==> config.mk <==
export PLATFORM = ihp-sg13g2
export DESIGN_NAME = vpifo_task_queue
export DESIGN_NICKNAME = d
export VERILOG_FILES = /design/src/rtl/vpifo_task_queue_pkg.sv /design/src/rtl/vpifo_task_queue_fifo.sv /design/src/rtl/vpifo_task_queue.sv
export SDC_FILE = /design/constraint.sdc
export NUM_CORES = 1
export LEC_CHECK = 0
export BUFFER_PORTS_ARGS = -buffer_cell sg13g2_buf_1
export CAP_MARGIN = 20
export CORE_ASPECT_RATIO = 1.75
export CORE_MARGIN = 25
export CORE_UTILIZATION = 47
export CTS_CLUSTER_DIAMETER = 60
export CTS_CLUSTER_SIZE = 8
export DETAILED_ROUTE_END_ITERATION = 16
export PLACE_DENSITY_LB_ADDON = 0.25
export SYNTH_ARGS = -nofsm -noshare
export SYNTH_HDL_FRONTEND = slang
export SYNTH_SLANG_ARGS = --single-unit
==> constraint.sdc <==
create_clock -name i_clk -period 2.7 [get_ports i_clk]
set_clock_uncertainty 0.15 [all_clocks]
set_input_delay 0.135 -clock i_clk [delete_from_list [all_inputs] [get_ports i_clk]]
set_output_delay 0.135 -clock i_clk [all_outputs]
set_load 0.02 [all_outputs]
==> src/rtl/vpifo_task_queue_pkg.sv <==
`default_nettype none
// ============================================================================
// Module : vpifo_pkg
// Brief  : Shared types and default sizing for the virtual-PIFO task queue.
// Rev    : 1.0  initial release
// ============================================================================
package vpifo_pkg;

    localparam int VP_PTW      = 16;
    localparam int VP_TREE_NUM = 4;
    localparam int VP_TREE_CAP = 72;
    localparam int VP_TIDW     = $clog2(VP_TREE_NUM);

    typedef enum logic {
        OP_PUSH = 1'b0,
        OP_POP  = 1'b1
    } vpifo_op_e;

    typedef struct packed {
        vpifo_op_e             op;
        logic [VP_TIDW-1:0]    tree;
        logic [VP_PTW-1:0]     data;
    } vpifo_req_t;

endpackage
`default_nettype wire

==> src/rtl/vpifo_task_queue_fifo.sv <==
`default_nettype none
// ============================================================================
// Module : vpifo_sync_fifo
// Brief  : Synchronous show-ahead FIFO, valid/ready write side, wrap-bit pointers.
// Rev    : 1.0  initial release
// ============================================================================
module vpifo_sync_fifo #(
    parameter int WIDTH = 8,
    parameter int DEPTH = 8
) (
    input  logic             i_clk,
    input  logic             i_rst,
    input  logic             i_wr_valid,
    output logic             o_wr_ready,
    input  logic [WIDTH-1:0] i_wr_data,
    output logic             o_rd_valid,
    output logic [WIDTH-1:0] o_rd_data,
    input  logic             i_rd_ready
);
    localparam int AW = $clog2(DEPTH);

    logic [WIDTH-1:0] r_mem [DEPTH];
    logic [AW:0]      r_wp;
    logic [AW:0]      r_rp;
    logic             w_full;
    logic             w_empty;

    assign w_empty    = (r_wp == r_rp);
    assign w_full     = (r_wp[AW] != r_rp[AW]) && (r_wp[AW-1:0] == r_rp[AW-1:0]);
    assign o_wr_ready = !w_full;
    assign o_rd_valid = !w_empty;
    assign o_rd_data  = r_mem[r_rp[AW-1:0]];

    always_ff @(posedge i_clk) begin
        if (i_rst) begin
            r_wp <= '0;
            r_rp <= '0;
        end else begin
            if (i_wr_valid && !w_full) begin
                r_mem[r_wp[AW-1:0]] <= i_wr_data;
                r_wp                <= r_wp + 1'b1;
            end
            if (i_rd_ready && !w_empty) begin
                r_rp <= r_rp + 1'b1;
            end
        end
    end

endmodule
`default_nettype wire

==> src/rtl/vpifo_task_queue.sv <==
`default_nettype none
// ============================================================================
// Module : vpifo_task_queue
// Brief  : Per-port request FIFOs, per-tree arbiter and occupancy tracking in
//          front of a virtualised PIFO.
// Rev    : 1.0  initial release
// ============================================================================
module vpifo_task_queue
    import vpifo_pkg::*;
#(
    parameter int PTW      = VP_PTW,
    parameter int NPORT    = 2,
    parameter int TREE_NUM = VP_TREE_NUM,
    parameter int TREE_CAP = VP_TREE_CAP,
    parameter int QDEPTH   = 8
) (
    input  logic                               i_clk,
    input  logic                               i_rst,
    input  logic [NPORT-1:0]                   i_req_valid,
    output logic [NPORT-1:0]                   o_req_ready,
    input  logic [NPORT-1:0]                   i_req_op,
    input  logic [NPORT*$clog2(TREE_NUM)-1:0]  i_req_tree,
    input  logic [NPORT*PTW-1:0]               i_req_data,
    input  logic [NPORT-1:0]                   i_pifo_full,
    output logic [NPORT-1:0]                   o_push,
    output logic [NPORT-1:0]                   o_pop,
    output logic [NPORT*$clog2(TREE_NUM)-1:0]  o_tree_id,
    output logic [NPORT*PTW-1:0]               o_push_data,
    output logic [NPORT-1:0]                   o_err_pop_empty,
    output logic [TREE_NUM*$clog2(TREE_CAP+1)-1:0] o_tree_occ
);
    localparam int TIDW = $clog2(TREE_NUM);
    localparam int OCW  = $clog2(TREE_CAP + 1);
    localparam int REQW = 1 + TIDW + PTW;
    localparam logic [OCW-1:0] c_cap = OCW'(TREE_CAP);

    logic [NPORT-1:0] w_fifo_ready;
    logic [NPORT-1:0] w_fifo_valid;
    logic [REQW-1:0]  w_head      [NPORT];
    vpifo_op_e        w_head_op   [NPORT];
    logic [TIDW-1:0]  w_head_tree [NPORT];
    logic [PTW-1:0]   w_head_data [NPORT];

    logic [TREE_NUM-1:0] w_claim;
    logic [NPORT-1:0]    w_deq;
    logic [NPORT-1:0]    w_iss_push;
    logic [NPORT-1:0]    w_iss_pop;
    logic [NPORT-1:0]    w_iss_err;
    logic [OCW-1:0]      w_occ_nxt [TREE_NUM];

    logic [OCW-1:0]           r_occ [TREE_NUM];
    logic [NPORT-1:0]         r_push;
    logic [NPORT-1:0]         r_pop;
    logic [NPORT-1:0]         r_err;
    logic [NPORT*TIDW-1:0]    r_tree_id;
    logic [NPORT*PTW-1:0]     r_push_data;

    generate
        for (genvar p = 0; p < NPORT; p++) begin : g_port
            vpifo_sync_fifo #(
                .WIDTH (REQW),
                .DEPTH (QDEPTH)
            ) u_fifo (
                .i_clk      (i_clk),
                .i_rst      (i_rst),
                .i_wr_valid (i_req_valid[p]),
                .o_wr_ready (w_fifo_ready[p]),
                .i_wr_data  ({i_req_op[p], i_req_tree[p*TIDW +: TIDW], i_req_data[p*PTW +: PTW]}),
                .o_rd_valid (w_fifo_valid[p]),
                .o_rd_data  (w_head[p]),
                .i_rd_ready (w_deq[p])
            );
            assign w_head_op[p]   = vpifo_op_e'(w_head[p][REQW-1]);
            assign w_head_tree[p] = w_head[p][PTW +: TIDW];
            assign w_head_data[p] = w_head[p][PTW-1:0];
        end

        for (genvar t = 0; t < TREE_NUM; t++) begin : g_occ
            assign o_tree_occ[t*OCW +: OCW] = r_occ[t];
        end
    endgenerate

    assign o_req_ready     = w_fifo_ready & {NPORT{!i_rst}};
    assign o_push          = r_push;
    assign o_pop           = r_pop;
    assign o_err_pop_empty = r_err;
    assign o_tree_id       = r_tree_id;
    assign o_push_data     = r_push_data;

    // Fixed-priority walk: a port that wins a tree marks it claimed so higher
    // ports see it busy. Stalled pushes to a full tree do not claim it.
    always_comb begin
        w_claim    = '0;
        w_deq      = '0;
        w_iss_push = '0;
        w_iss_pop  = '0;
        w_iss_err  = '0;
        for (int p = 0; p < NPORT; p++) begin
            if (w_fifo_valid[p] && !i_pifo_full[p] && !w_claim[w_head_tree[p]]) begin
                if (w_head_op[p] == OP_POP) begin
                    w_claim[w_head_tree[p]] = 1'b1;
                    w_deq[p]                = 1'b1;
                    if (r_occ[w_head_tree[p]] == '0) begin
                        w_iss_err[p] = 1'b1;
                    end else begin
                        w_iss_pop[p] = 1'b1;
                    end
                end else if (r_occ[w_head_tree[p]] < c_cap) begin
                    w_claim[w_head_tree[p]] = 1'b1;
                    w_deq[p]                = 1'b1;
                    w_iss_push[p]           = 1'b1;
                end
            end
        end
    end

    always_comb begin
        w_occ_nxt = r_occ;
        for (int p = 0; p < NPORT; p++) begin
            if (w_iss_push[p]) begin
                w_occ_nxt[w_head_tree[p]] = w_occ_nxt[w_head_tree[p]] + OCW'(1);
            end else if (w_iss_pop[p]) begin
                w_occ_nxt[w_head_tree[p]] = w_occ_nxt[w_head_tree[p]] - OCW'(1);
            end
        end
    end

    always_ff @(posedge i_clk) begin
        if (i_rst) begin
            r_occ       <= '{default: '0};
            r_push      <= '0;
            r_pop       <= '0;
            r_err       <= '0;
            r_tree_id   <= '0;
            r_push_data <= '0;
        end else begin
            r_occ  <= w_occ_nxt;
            r_push <= w_iss_push;
            r_pop  <= w_iss_pop;
            r_err  <= w_iss_err;
            for (int p = 0; p < NPORT; p++) begin
                if (w_iss_push[p] || w_iss_pop[p]) begin
                    r_tree_id[p*TIDW +: TIDW] <= w_head_tree[p];
                end
                if (w_iss_push[p]) begin
                    r_push_data[p*PTW +: PTW] <= w_head_data[p];
                end
            end
        end
    end

endmodule
`default_nettype wire
# Word-level counts from Yosys, hierarchy flattened

Memory sizes are Yosys's and may differ from the RTL's. A register that Yosys moved wholly into a read port is not among the register bits.
Index checks and enable logic that the tools add are counted.

Flip-flop bits (word level): 86
Bits in writable memories: 304
Input port bits: 44
Logic and storage cells: 134
Memories kept: 2

Add/subtract/negate cells: 8
$lt $le $gt $ge: 9
Eq/ne operators: 6
Muxes and demuxes: 58
Bitwise logic cells: 7
Reduce and logical (&&, ||, !) cells: 28

Memories:

| name                   | words | bits a word | read ports | clocked after Yosys merged registers in | write ports | line                        | source |
|---|---|---|---|---|---|---|---|
| g_port[0].u_fifo.r_mem | 8     | 19          | 1          | 1                                       | 1           | vpifo_task_queue_fifo.sv:22 | `logic [WIDTH-1:0] r_mem [DEPTH];` |
| g_port[1].u_fifo.r_mem | 8     | 19          | 1          | 1                                       | 1           | vpifo_task_queue_fifo.sv:22 |  |

Operators with widths:

| operator                                                             | count |
|---|---|
| 28-bit bitwise mux                                                   | 4 |
| 28-bit 2-to-1 mux                                                    | 4 |
| 7-bit 2-to-1 mux                                                     | 8 |
| 7-bit binary-select mux with 2-bit select                            | 3 |
| 7-bit demux with 2-bit select                                        | 2 |
| 1-bit 2-to-1 mux                                                     | 27 |
| 4-bit by 1-bit adder with 4-bit output, second input constant        | 4 |
| 7-bit by 1-bit adder with 7-bit output, second input constant        | 2 |
| 7-bit logical NOT                                                    | 2 |
| 7-bit < comparator, second input constant                            | 2 |
| 7-bit by 1-bit subtractor with 7-bit output, second input constant   | 2 |
| 1-bit logical AND                                                    | 13 |
| 3-bit 2-to-1 mux                                                     | 4 |
| 4-bit 2-to-1 mux                                                     | 3 |
| 1-bit logical NOT                                                    | 9 |
| 4-bit == test                                                        | 2 |
| 3-bit == test                                                        | 2 |
| 3-bit >= comparator, second input constant                           | 2 |
| 2-bit by 3-bit < comparator with 1-bit output, second input constant | 2 |
| 3-bit by 1-bit < comparator with 1-bit output, second input constant | 2 |
| 2-bit NOT with 3-bit output                                          | 2 |
| 3-bit OR reduction                                                   | 2 |
| 1-bit binary-select mux with 2-bit select                            | 2 |
| 1-bit NOT                                                            | 4 |
| 5 further kinds                                                      | 7 |

# Longest topological paths before layout

Gate-level depths: netlist of the first run.

Depth after elaboration: 17
Depth in mapped cells: 22

# Cells and area by module

Synthesis of the first run repeated with hierarchy kept, for this count alone.

Cells, all modules: 1,518
Area total of the unflattened synthesis: 36,272.6 um^2

Modules (own cells, without submodules):

| module           | times used | cells each | area an instance (um^2) |
|---|---|---|---|
| vpifo_sync_fifo  | 2          | 483        | 13,969.1 |
| vpifo_task_queue | 1          | 552        | 8,334.5 |

# Worst setup path before layout of the first run

No wires, ideal clock.

Path kind: register -> register
From: register (tool-made name)
To: register r_occ (netlist bit o_tree_occ[6])
Setup time: 0.138 ns
Arrival: 2.551 ns
Data required time: 2.412 ns
Path slack: -0.139 ns
Stages on the path, launching flop included: 20
Path buffers: 7
Cells stage by stage: dfrbpq_1 buf_8 buf_16 mux2_1 mux4_1 buf_8 buf_16 mux4_1 nor3_2 buf_8 a221oi_1 buf_4 nand2_2 buf_8 a221oi_1 nor4_2 nand4_1 nor2_2 mux2_1 a221oi_1

RTL lines:

| element                | line                    | source |
|---|---|---|
| end signal: assignment | vpifo_task_queue.sv:137 | `r_occ <= w_occ_nxt;` |
| end: declaration       | vpifo_task_queue.sv:51  | `logic [OCW-1:0] r_occ [TREE_NUM];` |

==> results of run 1 <==
==> cells in the mapped netlist <==
cell type,count,share of area
nor4_1,6,0.0018
a21oi_1,73,0.018
dfrbpq_1,396,0.53
a21o_1,11,0.0038
xor2_1,29,0.012
nor3_1,17,0.0042
buf_16,3,0.0037
and2_1,16,0.0040
or4_1,2,0.00080
and3_1,4,0.0014
a21oi_2,1,0.00040
mux4_1,92,0.096
and4_1,2,0.00080
buf_1,165,0.033
buf_2,17,0.0042
nand2b_1,13,0.0032
o21ai_1,52,0.013
or3_1,3,0.0010
nor2_2,2,0.00060
nand3b_1,3,0.0010
nor2b_1,43,0.011
buf_8,11,0.0071
buf_4,7,0.0028
nor2_1,113,0.023
tiehi,1,0.00020
nand2_2,5,0.0015
mux2_1,323,0.16
inv_1,20,0.0030
nand2_1,81,0.016
or2_1,19,0.0047
nor4_2,3,0.0018
xnor2_1,18,0.0072
nand3_1,10,0.0025
nand4_1,4,0.0012
nor3_2,3,0.0013
a221oi_1,30,0.012
a22oi_1,25,0.0075
==> cell families after synthesis <==
group / Yosys count / synth area share
mux: 415 / 0.258
simple gates: 349 / 0.0815
buf+inv: 223 / 0.0538
other cells: 1 / 0.000200
xor+xnor: 47 / 0.0188
compound gates: 192 / 0.0548
flops: 396 / 0.533
==> sequential cells by signal, indices dropped and copies added (netlist names), named ones only <==
register             flops
g_port.u_fifo.r_mem    304
o_push_data             32
o_tree_occ              28
g_port.u_fifo.r_rp       8
g_port.u_fifo.r_wp       8
o_tree_id                4
o_err_pop_empty          2
o_pop                    2
o_push                   2
==> cell type report <==
class | instances | area [sq um] | share of cell area
Inverter | 20 | 109 | 0.00244
Timing Repair Buffer | 470 | 4150 | 0.0929
Sequential cell | 396 | 19400 | 0.434
Tie cell | 396 | 2870 | 0.0643
Clock buffer | 68 | 3040 | 0.0680
Clock inverter | 4 | 30.8 | 0.000690
Multi-Input combinational cell | 1003 | 15100 | 0.338
==> how the worst min path moves through the flow <==
stage	startpoint	endpoint
finish	i_req_data[0]	g_port[0].u_fifo.r_mem[2][0]
global route	i_req_data[0]	g_port[0].u_fifo.r_mem[7][0]
CTS	i_req_data[0]	g_port[0].u_fifo.r_mem[2][0]
detailed placement	o_push_data[11]	o_push_data[11]
global placement	o_push_data[5]	o_push_data[5]
floorplan	g_port[0].u_fifo.r_mem[6][0]	g_port[0].u_fifo.r_mem[6][0]
==> power by group through the flow <==
stage / Clock, W / Sequential (W) / Combinational, W
5_1_grt: 0.00565 / 0.00993 / 0.00579
2_1_floorplan: 0 / 0.00982 / 0.00354
3_5_place_dp: 0 / 0.00991 / 0.00501
3_3_place_gp: 0 / 0.00987 / 0.00495
6_report: 0.00541 / 0.00984 / 0.00534
4_1_cts: 0.00545 / 0.00985 / 0.00518
==> routing by layer <==
layer   wire (um)  vias up  track usage
Metal1          -     7232            -
Metal2      41800     6593        0.236
Metal3      28500      337        0.120
Metal4       2830        0      0.00331
Metal5          0        -            0
==> through the flow <==
step / cell area, sq um / std cells / hold WS (ns) / setup slack [ns] / setup TNS (ns)
3_3_place_gp: 40700 / 2225 / 0.142 / -0.243 / -3.57
5_1_grt: 44700 / 2357 / 0.00347 / -0.431 / -8.06
4_1_cts: 44500 / 2348 / 0.000479 / -0.235 / -2.90
2_1_floorplan: 39200 / 2018 / 0.149 / -0.122 / -0.693
3_5_place_dp: 40700 / 2225 / 0.145 / -0.360 / -5.96
6_report: 44700 / 2357 / 0.0396 / -0.253 / -3.48
==> timing repair <==
item,CTS,global route
setup endpoints to repair,36,49
hold endpoints to repair,281,0
pin swaps,26,31
hold buffers,37,0
gates resized for setup,17,27
setup buffers,15,16
==> summary.txt, run 1 <==
STA
  • Max-fanout violation count: 0
  • Slew headroom: 0.698
  • RSZ-0062 raised after global routing: true
  • Period utilization: 1.09
  • Slew Limit Fails: 0
  • Final setup margin: -0.253 ns
  • Highest Clock Rate: 0.339 GHz
  • Tmin final: 2.95 ns
  • Worst-margin pin slew: 0.757 ns
  • Final Hold Viols: 0
  • Final setup fails: 20

Setup path
  • Slowest CP cell: dfrbpq_2
  • Crit-path cells: mux2_1 > mux4_1 > buf_8 > buf_8 > mux4_1 > a21oi_2 > a221oi_1 > buf_2 > nand2_2 > a221oi_1 > nor4_2 > buf_2 > buf_1 > nor4_2 > nand2_2 > xnor2_1 > a221oi_1
  • Worst path top cell family by delay: compound AO/OA/AOI/OAI gates
  • R2R cell count: 17
  • Slowest cell delay on critical path: 0.22 ns
  • R2R setup slack: -0.25 ns
  • Kind of start point of the critical path: register
  • CP max FO: 8
  • CP Capture Type: register
  • Worst Setup EP: o_tree_occ[20]
  • Cell mode on critical path: a221oi_1
  • WP depth: 17
  • WS Path Type: reg2reg
  • Worst Path Buf+Inv: 5
  • CP arrival: 2.94 ns
  • Reg2reg end: o_tree_occ[20]
  • CP required: 2.69 ns

Cells and area
  • Area Growth Syn to Fin: 22.9%
  • Nets: 2,392
  • Filler Cell Count: 3,816
  • Ant. Diodes: 0
  • Commonest non-fill, non-tap cell in the layout: tiehi
  • Fraction of layout cells with a size suffix above 1: 0.0742
  • Commonest non-fill, non-tap cells in the layout: 396 x tiehi, 394 x dfrbpq_1, 364 x buf_1
  • Fin util: 0.587

Die
  • Core outline area: 76,100 sq um
  • Die area: 109,000 sq um
  • I/O pin cnt: 116
  • Die W: 260 um
  • FP Rows: 96
  • N_taps: 0
  • Initial core utilization: 0.478
  • Die Ht: 418 um

Synth
  • Syn Area/Cell: 22.4 sq um
  • Post-Synthesis Cells: 1,623
  • Seq cells post-synth: 396
  • Post-synthesis sequential area ratio: 0.533
  • Warnings from Yosys: 1
  • Unique masters post-synth: 37
  • Cell Area, Synth: 36,400 sq um

Power and ir drop
  • Clock group share of total power: 0.263
  • Cell internal pwr: 0.0156 W
  • Switching power: 0.00495 W
  • Sequential Power Share: 0.478
  • Combinational share of power: 0.260
  • Peak supply drop: 0.00874 V
  • Pwr dens: 461 nW/um^2
  • Pwr Total: 0.0206 W
  • P_leak: 2260 nW
  • Sw frac: 0.240

Hold path
  • Hold/Removal Path Class: in2reg
  • Hold Crit Depth: 2

Drt
  • Via Count: 14,200
  • Final wirelength: 73,000 um
  • Initial DRC count: 851
  • Remaining DRCs: 0
  • Post-route ant nets: 0
  • 1st-pass router iterations: 5
  • Drt wl/cell: 31.0 um
  • Via density: 6.01

Global routing
  • Vias in the first global route: 14,800
  • Total grt overflow: 0
  • First-pass GRT wire length: 111,000 um
  • Total Routing Usage GR: 0.0868
  • Initial antenna violation count: 0
  • Largest net degree at the start of global routing: 9

Clock network
  • Sink Count: 396
  • Clk buf depth: 3
  • CTS root buffer: buf_16
  • CTS tree: built
  • H-tree Lvls: 3
  • Clock transition at path regs: 0.03 ns
  • TritonCTS buffer count: 61
  • Clock Latency Late Sink: 0.29 ns

Status
  • Violated checks: setup timing
  • Status: finished, violations left

Place
  • GPL Wtd Cong: 0.516
  • Port-buffer cells: 115
  • Post-DP HPWL: 56,600 um

Flow run
  • Max_cap viols: 0
No activity file was read; power rests on OpenSTA's default activity.
==> run 2, diff against run 1 <==
--- a/config.mk
+++ b/config.mk
@@ -5,6 +5,7 @@
 export SDC_FILE = /design/constraint.sdc
 export NUM_CORES = 1
 export LEC_CHECK = 0
+export ABC_AREA = 1
 export BUFFER_PORTS_ARGS = -buffer_cell sg13g2_buf_1
 export CAP_MARGIN = 20
 export CORE_ASPECT_RATIO = 1.75
==> summary.txt, run 2 <==
Setup path
  • R2R cell count: 33 (was 17)
  • CP required: 2.71 ns (was 2.69 ns)
  • Cell mode on critical path: nand2_2 (was a221oi_1)
  • Reg2reg end: o_tree_occ[16] (was o_tree_occ[20])
  • Slowest cell delay on critical path: 0.24 ns (was 0.22 ns)
  • CP Capture Type: register (unchanged)
  • CP arrival: 3.18 ns (was 2.94 ns)
  • Worst path top cell family by delay: simple AND/OR/NAND/NOR gates (was compound AO/OA/AOI/OAI gates)
  • Kind of start point of the critical path: register (unchanged)
  • R2R setup slack: -0.46 ns (was -0.25 ns)
  • Slowest CP cell: dfrbpq_2 (unchanged)
  • Worst Path Buf+Inv: 9 (was 5)
  • CP max FO: 8 (unchanged)
  • WS Path Type: reg2reg (unchanged)

STA
  • Period utilization: 1.17 (was 1.09)
  • Final setup margin: -0.464 ns (was -0.253 ns)
  • Slew headroom: 0.796 (was 0.698)
  • Highest Clock Rate: 0.316 GHz (was 0.339 GHz)
  • Max-fanout violation count: 0 (unchanged)
  • Fin Hold WS: 0.0366 ns (was 0.0396 ns)
  • Final setup fails: 28 (was 20)
  • Tmin final: 3.16 ns (was 2.95 ns)
  • Final Hold Viols: 0 (unchanged)
  • RSZ-0062 raised after global routing: true (unchanged)
  • Worst-margin pin slew: 0.512 ns (was 0.757 ns)
  • Slew Limit Fails: 0 (unchanged)

Die
  • Die Ht: 423 um (was 418 um)
  • FP Rows: 98 (was 96)
  • Initial core utilization: 0.475 (was 0.478)
  • Core outline area: 78,800 sq um (was 76,100 sq um)
  • N_taps: 0 (unchanged)
  • I/O pin cnt: 116 (unchanged)
  • Die area: 111,000 sq um (was 109,000 sq um)
  • Die W: 263 um (was 260 um)

Synth
  • Synth top area share: 0.519 (was 0.533)
  • Cell Area, Synth: 37,400 sq um (was 36,400 sq um)
  • Synth cell count leaders: 557 x nand2_1, 483 x o21ai_1, 396 x dfrbpq_1 (was 396 x dfrbpq_1, 323 x mux2_1, 165 x buf_1)
  • Seq cells post-synth: 396 (unchanged)
  • Post-Synthesis Cells: 2,510 (was 1,623)
  • Top post-synthesis cells by area: dfrbpq_1 52%, o21ai_1 12%, nand2_1 11% (was dfrbpq_1 53%, mux2_1 16%, mux4_1 9.6%)
  • Warnings from Yosys: 1 (unchanged)
  • Syn Area/Cell: 14.9 sq um (was 22.4 sq um)
  • Synth Flop Type: dfrbpq_1 (unchanged)
  • Area leader, netlist: dfrbpq_1 (unchanged)
  • Unique masters post-synth: 35 (was 37)
  • Post-synthesis sequential area ratio: 0.519 (was 0.533)
  • Most common cell in the synthesized netlist: nand2_1 (was dfrbpq_1)

Hold path
  • Hold worst-path end: g_port[1].u_fifo.r_wp[0] (was g_port[0].u_fifo.r_mem[2][0])
  • Hold/Removal Path Class: in2reg (unchanged)
  • Worst hold path startpoint: i_rst (was i_req_data[0])
  • Hold Crit Depth: 2 (unchanged)

Cells and area
  • Commonest non-fill, non-tap cells in the layout: 514 x nand2_1, 510 x buf_1, 483 x o21ai_1 (was 396 x tiehi, 394 x dfrbpq_1, 364 x buf_1)
  • Fraction of layout cells with a size suffix above 1: 0.0903 (was 0.0742)
  • Design area: 47,000 sq um (was 44,700 sq um)
  • Fin util: 0.597 (was 0.587)
  • Nets: 3,424 (was 2,392)
  • Filler Cell Count: 4,274 (was 3,816)
  • Commonest non-fill, non-tap cell in the layout: nand2_1 (was tiehi)
  • Max reg flops: 304 (unchanged)
  • Ant. Diodes: 0 (unchanged)
  • Area Growth Syn to Fin: 25.8% (was 22.9%)

Drt
  • Post-route ant nets: 0 (unchanged)
  • WL Metal2: 46,600 um (was 41,800 um)
  • Initial DRC count: 1,405 (was 851)
  • Metal4 wire length: 6960 um (was 2830 um)
  • Final wirelength: 85,700 um (was 73,000 um)
  • Top sig layer: Metal5 (was Metal4)
  • Metal3 WL: 32,100 um (was 28,500 um)
  • Via Count: 20,000 (was 14,200)
  • Remaining DRCs: 0 (unchanged)
  • 1st-pass router iterations: 5 (unchanged)
  • Drt wl/cell: 25.3 um (was 31.0 um)
  • Via density: 5.91 (was 6.01)

Global routing
  • Total grt overflow: 0 (unchanged)
  • Total Routing Usage GR: 0.0995 (was 0.0868)
  • Initial antenna violation count: 0 (unchanged)
  • Largest net degree at the start of global routing: 9 (unchanged)
  • First-pass GRT wire length: 131,000 um (was 111,000 um)
  • Vias in the first global route: 19,100 (was 14,800)

Place
  • Port-buffer cells: 115 (unchanged)
  • GPL Wtd Cong: 0.534 (was 0.516)
  • Post-DP HPWL: 67,000 um (was 56,600 um)
  • Post-Place Worst Slack: -0.380 ns (was -0.360 ns)
  • Area after DPL: 42,700 sq um (was 40,700 sq um)

Clock network
  • TritonCTS buffer count: 60 (was 61)
  • Clk buf depth: 3 (unchanged)
  • Clock Latency Late Sink: 0.29 ns (about the same)
  • Clock transition at path regs: 0.02 ns (was 0.03 ns)
  • CTS tree: built (unchanged)
  • Sink Count: 396 (unchanged)
  • H-tree Lvls: 3 (unchanged)
  • CTS root buffer: buf_16 (unchanged)

Power and ir drop
  • Pwr Total: 0.0214 W (was 0.0206 W)
  • P_leak: 2240 nW (was 2260 nW)
  • Pwr dens: 456 nW/um^2 (was 461 nW/um^2)
  • Peak supply drop: 0.0249 V (was 0.00874 V)

Flow run
  • Max_cap viols: 0 (unchanged)

Status
  • Violated checks: setup timing (unchanged)
  • Status: finished, violations left (unchanged)
run 2: repair_timing:
item	in CTS	in global routing
resized for setup	37	77
setup endpoints to repair	55	62
hold endpoints to repair	142	0
hold buffers	26	0
pin swaps	44	48
setup buffers	23	28
run 2: kinds of logic (layout without fill, tap and decap cells):
kind of cell / count (synthesis) / count (layout) / share of synthesized area
and+or+nand+nor: 866 / 866 / 0.184
AOI/OAI and AO/OA: 851 / 851 / 0.212
DFF: 396 / 396 / 0.519
buffers and inverters: 374 / 856 / 0.0768
xor gates and xnor gates: 22 / 22 / 0.00854
other: 1 / 396 / 0.000194
run 2: final cells by class:
cell class / instances / area (sq um) / share of cell area
timing repair buffer: 621 / 5370 / 0.114
clock inverter: 3 / 27.2 / 0.000579
multi-input combinational: 1739 / 15400 / 0.328
tie: 396 / 2870 / 0.0611
clock buffer: 66 / 2970 / 0.0632
sequential: 396 / 19400 / 0.413
inverter: 166 / 958 / 0.0204
run 2: metrics by stage:
stage	instances	TNS, ns
after floorplan	2905	-0.594
after global placement	3243	-7.75
after detailed placement	3243	-9.49
after CTS	3360	-5.62
after global routing	3387	-17.68
final	3387	-10.19
run 2: layer usage:
layer,track usage,vias up
Metal2,0.271,9110
Metal4,0.00990,23
Metal1,-,10000
Metal5,0,-
Metal3,0.133,862
run 2: worst max path at each step:
| stage | startpoint | to | slack [ns] | cells after the start |
|---|---|---|---|---|
| CTS | register | o_tree_occ[18] | -0.29 | 27 |
| global route | register | o_tree_occ[16] | -0.62 | 33 |
| floorplan | register | o_tree_occ[20] | -0.11 | 34 |
| finish | register | o_tree_occ[16] | -0.46 | 33 |
| global placement | register | o_tree_occ[26] | -0.26 | 28 |
| detailed placement | register | o_tree_occ[18] | -0.38 | 27 |
run 2: power breakdown:
part | switching, W | internal (W)
sequential | 0.000425 | 0.00925
clock | 0.00180 | 0.00353
combinational | 0.00391 | 0.00250
